$ cat src/rtl/pc_unit_if.sv
// Request/response bundle between the decode/execute control and pc_unit.
// Requests come from the control side; the fetch PC and status flags are returned.
interface pc_unit_if #(parameter int ADDR_WIDTH = 32);
  logic                  stall;
  logic                  br_taken;
  logic [15:0]           br_imm;
  logic                  jmp;
  logic [25:0]           jmp_target;
  logic                  jr;
  logic [ADDR_WIDTH-1:0] jr_addr;
  logic                  exc;
  logic [ADDR_WIDTH-1:0] pc;
  logic [ADDR_WIDTH-1:0] pc_plus4;
  logic                  redirect_pending;
  logic                  misaligned;

  modport master (
    output stall, br_taken, br_imm, jmp, jmp_target, jr, jr_addr, exc,
    input  pc, pc_plus4, redirect_pending, misaligned
  );
  modport slave (
    input  stall, br_taken, br_imm, jmp, jmp_target, jr, jr_addr, exc,
    output pc, pc_plus4, redirect_pending, misaligned
  );
endinterface

$ cat src/rtl/pc_unit.sv
// Fetch program counter with next-PC select and a one-entry redirect buffer for stalls.
// Define PC_UNIT_DELAY_SLOT_EN to give br/jmp/jr a MIPS branch delay slot.
module pc_unit #(
  parameter int          ADDR_WIDTH = 32,
  parameter logic [31:0] RESET_PC   = 32'h0000_3000,
  parameter logic [31:0] EXC_VECTOR = 32'h0000_4180
) (
  input logic       clk,
  input logic       rst,
  pc_unit_if.slave  bus
);
  localparam int AW = ADDR_WIDTH;
  localparam logic [AW-1:0] RST_V = AW'(RESET_PC);
  localparam logic [AW-1:0] EXC_V = AW'(EXC_VECTOR);

  logic [AW-1:0] pc, pc_plus4, pend_tgt, tgt_n, pc_n, sel_tgt;
  logic [AW-1:0] br_tgt, jmp_tgt, jr_tgt;
  logic          pend, pend_n, pend_exc, exc_n, mis, mis_n, req, jr_acc;
`ifdef PC_UNIT_DELAY_SLOT_EN
  logic          pend_slot, slot_n;
`endif

  assign pc_plus4 = pc + AW'(4);
  assign br_tgt   = pc_plus4 + {{(AW-18){bus.br_imm[15]}}, bus.br_imm, 2'b00};
  assign jmp_tgt  = {pc_plus4[AW-1:28], bus.jmp_target, 2'b00};
  assign jr_tgt   = {bus.jr_addr[AW-1:2], 2'b00};
  assign req      = bus.exc | bus.jr | bus.jmp | bus.br_taken;

  always_comb begin
    sel_tgt = br_tgt;
    if (bus.exc)      sel_tgt = EXC_V;
    else if (bus.jr)  sel_tgt = jr_tgt;
    else if (bus.jmp) sel_tgt = jmp_tgt;
  end

  always_comb begin
    pc_n   = pc;
    pend_n = pend;
    tgt_n  = pend_tgt;
    exc_n  = pend_exc;
    jr_acc = 1'b0;
`ifndef PC_UNIT_DELAY_SLOT_EN
    if (!bus.stall) begin
      pend_n = 1'b0;
      exc_n  = 1'b0;
      if (req) begin
        pc_n   = sel_tgt;
        jr_acc = bus.jr & ~bus.exc;
      end else if (pend) begin
        pc_n = pend_tgt;
      end else begin
        pc_n = pc_plus4;
      end
    end else if (req && !(pend_exc && !bus.exc)) begin
      // a buffered exception can only be displaced by another exception
      pend_n = 1'b1;
      tgt_n  = sel_tgt;
      exc_n  = bus.exc;
      jr_acc = bus.jr & ~bus.exc;
    end
`else
    slot_n = pend_slot;
    if (!bus.stall) begin
      if (bus.exc) begin
        pc_n = EXC_V; pend_n = 1'b0; exc_n = 1'b0; slot_n = 1'b0;
      end else if (pend && (pend_slot || pend_exc)) begin
        pc_n = pend_tgt; pend_n = 1'b0; exc_n = 1'b0; slot_n = 1'b0;
      end else if (pend) begin
        // a branch buffered during a stall still executes its slot first
        pc_n   = pc_plus4;
        slot_n = 1'b1;
      end else if (req) begin
        pc_n   = pc_plus4;
        pend_n = 1'b1;
        tgt_n  = sel_tgt;
        slot_n = 1'b1;
        jr_acc = bus.jr;
      end else begin
        pc_n = pc_plus4;
      end
    end else if (bus.exc || (req && !(pend && (pend_slot || pend_exc)))) begin
      pend_n = 1'b1;
      tgt_n  = sel_tgt;
      exc_n  = bus.exc;
      slot_n = 1'b0;
      jr_acc = bus.jr & ~bus.exc;
    end
`endif
    mis_n = jr_acc & (|bus.jr_addr[1:0]);
  end

  always_ff @(posedge clk) begin
    if (rst) begin
      pc       <= RST_V;
      pend     <= 1'b0;
      pend_tgt <= '0;
      pend_exc <= 1'b0;
      mis      <= 1'b0;
`ifdef PC_UNIT_DELAY_SLOT_EN
      pend_slot <= 1'b0;
`endif
    end else begin
      pc       <= pc_n;
      pend     <= pend_n;
      pend_tgt <= tgt_n;
      pend_exc <= exc_n;
      mis      <= mis_n;
`ifdef PC_UNIT_DELAY_SLOT_EN
      pend_slot <= slot_n;
`endif
    end
  end

  assign bus.pc               = pc;
  assign bus.pc_plus4         = pc_plus4;
  assign bus.redirect_pending = pend;
  assign bus.misaligned       = mis;
endmodule

$ cat src/flat_wrapper.sv
// flat-port wrapper written by rule: the top's interface ports become plain ports
module pc_unit_flat 
#(
  parameter int          ADDR_WIDTH = 32,
  parameter logic [31:0] RESET_PC   = 32'h0000_3000,
  parameter logic [31:0] EXC_VECTOR = 32'h0000_4180
)
  (clk, rst, bus_stall, bus_br_taken, bus_br_imm, bus_jmp, bus_jmp_target, bus_jr, bus_jr_addr, bus_exc, bus_pc, bus_pc_plus4, bus_redirect_pending, bus_misaligned);
  pc_unit_if #(.ADDR_WIDTH(ADDR_WIDTH)) bus_i ();
  input logic clk;
  input logic rst;
  input wire logic [$bits(bus_i.stall)-1:0] bus_stall;
  input wire logic [$bits(bus_i.br_taken)-1:0] bus_br_taken;
  input wire logic [$bits(bus_i.br_imm)-1:0] bus_br_imm;
  input wire logic [$bits(bus_i.jmp)-1:0] bus_jmp;
  input wire logic [$bits(bus_i.jmp_target)-1:0] bus_jmp_target;
  input wire logic [$bits(bus_i.jr)-1:0] bus_jr;
  input wire logic [$bits(bus_i.jr_addr)-1:0] bus_jr_addr;
  input wire logic [$bits(bus_i.exc)-1:0] bus_exc;
  output wire logic [$bits(bus_i.pc)-1:0] bus_pc;
  output wire logic [$bits(bus_i.pc_plus4)-1:0] bus_pc_plus4;
  output wire logic [$bits(bus_i.redirect_pending)-1:0] bus_redirect_pending;
  output wire logic [$bits(bus_i.misaligned)-1:0] bus_misaligned;
  assign bus_i.stall = bus_stall;
  assign bus_i.br_taken = bus_br_taken;
  assign bus_i.br_imm = bus_br_imm;
  assign bus_i.jmp = bus_jmp;
  assign bus_i.jmp_target = bus_jmp_target;
  assign bus_i.jr = bus_jr;
  assign bus_i.jr_addr = bus_jr_addr;
  assign bus_i.exc = bus_exc;
  assign bus_pc = bus_i.pc;
  assign bus_pc_plus4 = bus_i.pc_plus4;
  assign bus_redirect_pending = bus_i.redirect_pending;
  assign bus_misaligned = bus_i.misaligned;
  pc_unit #(.ADDR_WIDTH(ADDR_WIDTH), .RESET_PC(RESET_PC), .EXC_VECTOR(EXC_VECTOR)) u_core (.clk(clk), .rst(rst), .bus(bus_i));
endmodule
$ cat config.mk
export PLATFORM = asap7
export DESIGN_NAME = pc_unit_flat
export DESIGN_NICKNAME = d
export VERILOG_FILES = /design/src/rtl/pc_unit_if.sv /design/src/rtl/pc_unit.sv /design/src/flat_wrapper.sv
export SDC_FILE = /design/constraint.sdc
export NUM_CORES = 1
export LEC_CHECK = 0
export ABC_AREA = 1
export CORE_UTILIZATION = 49
export CORNER = BC
export CTS_CLUSTER_SIZE = 16
export DETAILED_ROUTE_END_ITERATION = 7
export DONT_BUFFER_PORTS = 1
export HOLD_SLACK_MARGIN = 10.0
export PLACE_DENSITY = 0.66
export SLEW_MARGIN = 40
export SYNTH_ARGS = -nofsm -noshare
export SYNTH_HDL_FRONTEND = slang
export SYNTH_SLANG_ARGS = --single-unit
$ cat constraint.sdc
# times in ps, capacitances in fF
create_clock -name clk -period 417 [get_ports clk]
set_clock_uncertainty 20 [all_clocks]
set_input_delay 62.55 -clock clk [delete_from_list [all_inputs] [get_ports clk]]
set_output_delay 62.55 -clock clk [all_outputs]
set_load 0.5 [all_outputs]
### After elaboration in Yosys (flattened, before gate mapping)

Cells that the tools add are included.

* multipliers: 0
* magnitude comparators: 0
* reduce and logical (&&, ||, !) cells: 7
* equality and inequality tests: 0
* div/mod/pow operators: 0
* bitwise logic cells: 7
* shift-type cells: 0
* add/subtract/negate cells: 2
* multiplexer cells: 8

Operators by type and width (count)
* 32-bit 2-to-1 mux: 5
* 32-bit by 3-bit adder with 32-bit output (second input constant): 1
* 32-bit adder: 1
* 2-bit OR reduction: 2
* 1-bit 2-to-1 mux: 3
* 1-bit OR: 3
* 1-bit bitwise AND: 2
* 1-bit logical AND: 2
* 1-bit logical NOT: 2
* 1-bit NOT: 2
* 2-bit AND reduction: 1

* ROM bits: 0
* bits in registers: 67
* bits in writable memories: 0
* input bits: 81
* output and inout bits: 66
* latch bits: 0
* memories: 0
* logic and storage cells: 29

### Depth between registers and ports, before layout

* word-level depth: 7
* depth in mapped cells: 20
* mapped depth without buffers: 19

### Least setup slack after synthesis

OpenSTA, ideal clock, no wires.

* path type: register -> register
* from: register u_core.pc[6] (netlist: u_core.bus.pc[6])
* to: register u_core.pend_tgt[27]
* period minus slack after synthesis: 361.3 ps
* buffers on the path: 0
* arrival time: 325.9 ps
* cell stages (with the launch flop): 17
* library setup time: 15.4 ps
* required time: 381.6 ps
* path slack: 55.7 ps
* cells stage by stage: DFFHQNx1 NOR2x1 NAND2x1 NOR3x2 XOR2x2 XNOR2x2 NOR2x1 NAND2x1 NOR2x1 INVx1 NAND2x1 NAND2x2 OAI21x1 OR2x2 AOI21x1 NOR2x1 AOI21x1

* longest elaborated chain between the ends: 5

Ends and longest elaborated chain
* start, declared: RTL line pc_unit.sv:16 `logic [AW-1:0] pc, pc_plus4, pend_tgt, tgt_n, pc_n, sel_tgt;`
* start signal, assigned: RTL line pc_unit.sv:103 `pc <= pc_n;`
* 32-bit by 3-bit adder with 32-bit output: RTL line pc_unit.sv:23 `assign pc_plus4 = pc + AW'(4);`
* via bus_pc_plus4[14]: RTL line flat_wrapper.sv:21 `output wire logic [$bits(bus_i.pc_plus4)-1:0] bus_pc_plus4;`
* 32-bit adder: RTL line pc_unit.sv:24 `assign br_tgt = pc_plus4 + {{(AW-18){bus.br_imm[15]}}, bus.br_imm, 2'b00};`
* 32-bit 2-to-1 mux: RTL line pc_unit.sv:33 `else if (bus.jmp) sel_tgt = jmp_tgt;`
* 32-bit 2-to-1 mux: RTL line pc_unit.sv:32 `else if (bus.jr) sel_tgt = jr_tgt;`
* 32-bit 2-to-1 mux: RTL line pc_unit.sv:31 `if (bus.exc) sel_tgt = EXC_V;`
* end signal, assigned: RTL line pc_unit.sv:105 `pend_tgt <= tgt_n;`
* end, declared: RTL line pc_unit.sv:16

The timed path passes the listed nets, and every way through them passes these cells.
A chain may end at the register's enable or synchronous reset.

### Worst setup path after layout

* from: register u_core.pc[8] (netlist: u_core.bus.pc[8])
* to: register u_core.pend_tgt[28]

* longest elaborated chain between the ends: 5

Ends and longest elaborated chain (RTL line)
* 32-bit by 3-bit adder with 32-bit output (*): pc_unit.sv:23
* 32-bit adder: pc_unit.sv:24
* 32-bit 2-to-1 mux (*): pc_unit.sv:33
* 32-bit 2-to-1 mux (*): pc_unit.sv:32
* 32-bit 2-to-1 mux (*): pc_unit.sv:31

Mark *: on every way between the ends. The rest lies on a longest branch, timed or not.

==> out/results.tsv <==
stage	metric	value	unit
timing	fin_ws	21.93	ps
cts	path_clk_slew	20	ps
cts	htree_levels	3	
timing	min_period	395.1	ps
finish	antenna_cells	0	
global_routing	grt_pass1_vias	8480	
cts	cts_resized	0	
synth	ys_seq_area_share	16.24	%
synth	synthCells	1105	
route	dr.pass1.iters	4	
cts	cts_setup_buffers	0	
finish	fin_nets	1195	
synth	syn_nets	1188	
setup_path	path_class	reg2reg	
cts	cts_tree	built	
pwr	p_switching	0.3466	mW
floorplan	die_w	17.67	µm
route	vias	9436	
route	wl_per_cell	2.617	µm
setup_path	critPathArrivalTime	412	ps
finish	layout.cells.non_filler	1231	
synth	synthAdderAreaFrac	0.7759	%
flow_run	drv_cap	0	
placed_design	numPortBuffers	0	
synth	yosysUniqueCellTypes	40	
cts	root_buffer	BUFx4	
setup_path	required	434	ps
setup_path	end_kind	flop	
pwr	powerDensity	6884	mW/mm²
floorplan	io_pins	147	
placed_design	dp_slack	31.68	ps
pwr	cellLeakagePower	76.26	nW
pwr	ir_worst_vdd	3131	µV
route	wirelength	3221	µm
floorplan	die_area	312.1	µm²
placed_design	place_area	120.7	µm²
hold_path	hold_path.class	in2reg	
placed_design	dp_hpwl	2548	µm
floorplan	std_cell_rows	57	
cts	cts_num_sinks	67	
timing	drv_slew	0	
global_routing	overflow	0	
cts	cts_buffers	9	
timing	setup_violations	0	
finish	fin_area	125.1	µm²
outcome	status	complete, no violations	
timing	hold_viol_final	0	
floorplan	core	240.2	µm²
cts	clock_latency	49	ps
finish	fin_util	52.08	%
timing	period_share	94.74	%
pwr	clock_power_share	23.6	%
setup_path	worst-path-max-fanout	5	
setup_path	worstSetupStartpointType	flop	
synth	synth_compound_area_share	36.33	%
synth	synth-simple-area-share	31.36	%
timing	rsz0062_at_grt	no	
timing	relSlewSlack	54.20	%
synth	synth-seq-cells	67	
pwr	comb_power_share	43.4	%
floorplan	initial_utilization	50.08	%
synth	synthXorXnorAreaFrac	5.940	%
route	antenna_left	0	
synth	avgSynthCellArea	0.1088	µm²
timing	fmax	2.531	GHz
synth	synth_comb_area_leader	compound AO/OA/AOI/OAI gates	
pwr	power.share.sequential	32.9	%
timing	worst_pin_slew	146.6	ps
cts	clockBufferDepth	2	
floorplan	die_h	17.67	µm
pwr	p_int	0.5144	mW
placed_design	place_inst	1181	
synth	syn_area	120.3	µm²
route	first_iter_violations	158	
timing	setup_tns	0	ps
finish	drive_gt1_share	24.26	%
route	via_per_inst	7.665	
route	drc	0	
placed_design	gp_congestion	0.6183	
global_routing	grt_pass1_wl	4785	µm
finish	area_delta_synth_final	4.001	%
global_routing	grt_usage	12.54	%
synth	ys_warn_count	1	
pwr	swShare	40.25	%
global_routing	grt_max_degree	35	
## cells by family (layout without fill, tap and decap cells)
group	count (synthesis)	after routing
buf+inv	209	221
flops	67	67
fa+ha+maj	6	6
simple gates	373	373
compound gates	406	406
xor+xnor	44	44
## layer usage
metal | part of all wire (%) | global-route usage, % | routed length [µm]
M7 | 0 | 0 | 0
M3 | 50 | 26.48 | 1614
M4 | 12 | 5.183 | 401
M6 | 0 | 0 | 0
M5 | 3.2 | 2.504 | 102
M2 | 34 | 26.60 | 1102
## worst max-delay path, cell delays in order, from the launching register on
cell and delay [ps]:
DFFHQNx1 55, NOR2x1 25, NAND2x1 30, NOR3x2 30, NAND2x2 23, NAND2x1 21
XOR2x2 30, AND2x2 23, NAND2x1 22, INVx2 9, NAND2x1 13, NOR3x1 18
NOR2x1 12, AOI21x1 8, AOI21x1 15, NOR2x1 11, AOI21x1 10
## power by group through the flow
stage	Clock, mW	Combinational [mW]	Sequential [mW]
floorplan	0	0.338	0.288
global placement	0	0.359	0.292
detailed placement	0	0.360	0.292
CTS	0.204	0.373	0.284
global route	0.212	0.389	0.284
finish	0.203	0.374	0.283
## stage by stage
stage / hold slack [ps] / total power [mW]
finish: 11.80 / 0.8610
global route: 10.07 / 0.8856
CTS: 10.03 / 0.8598
detailed placement: 16.10 / 0.6523
global placement: 16.03 / 0.6513
floorplan: 14.83 / 0.6262
## what timing repair did
action                                 CTS  global route
hold buffers                            28             6
endpoints found under the hold margin   41             9
setup endpoints to repair                0             0
## placed cells by master (no fill, tap or decap), types with 13 or more instances in the layout
master / count
INVx1: 145
NOR2x1: 129
AOI21x1: 117
AO21x1: 113
NAND2x1: 109
OAI21x1: 80
OA21x2: 75
DFFHQNx1: 67
XOR2x2: 36
BUFx2: 35
AND3x1: 28
NOR2x2: 22
AND2x2: 21
NAND2x2: 18
NAND3x1: 18
NOR3x1: 14
BUFx3: 13
## flip-flops by register name (all words and copies together) (netlist names)
name                         flops
u_core.pend_tgt                 32
u_core.bus.pc                   32
u_core.bus.misaligned            1
u_core.pend_exc                  1
u_core.bus.redirect_pending      1
## worst paths after layout
check,from,to,slack [ps],cells past startpoint
max reg2reg,u_core.bus.pc[8],u_core.pend_tgt[28],22,16
min reg2reg,u_core.pend_tgt[2],u_core.pend_tgt[2],16,1
max,u_core.bus.pc[8],u_core.pend_tgt[28],22,16
min,bus_jr_addr[18],u_core.pend_tgt[18],12,3
## cells in the mapped netlist, drive strengths merged
cell    instances  share of area, %
FA              2              0.34
DFFHQN         67                16
AOI21         117                11
AND2           23               1.8
AOI221          5              0.85
OR2             9              0.70
AND4            1             0.085
AO31            1              0.19
BUF            52               3.5
OA21           75               6.4
MAJ             4              0.44
OAI21          80               7.8
OAI22           2              0.24
NOR3           15               2.1
OR5             1             0.097
INV           157               5.9
XOR2           42               5.7
NAND2         127                10
AO32            4              0.39
AOI22           3              0.36
NAND3          18               2.4
AND3           28               2.0
AO21          113               8.2
OA211           4              0.39
NOR2          151                12
AO22            2              0.22
XNOR2           2              0.27
## layout make-up
type / count / area (µm²)
Tap cell: 114 / 3.324
Fill cell: 1358 / 115.1
Clock buffer: 12 / 1.545
Clock inverter: 4 / 0.3645
Sequential cell: 67 / 19.54
Multi-Input combinational cell: 829 / 89.49
Inverter: 157 / 7.057
Timing Repair Buffer: 48 / 3.762
Note: power is estimated with default switching activity, not from simulation.
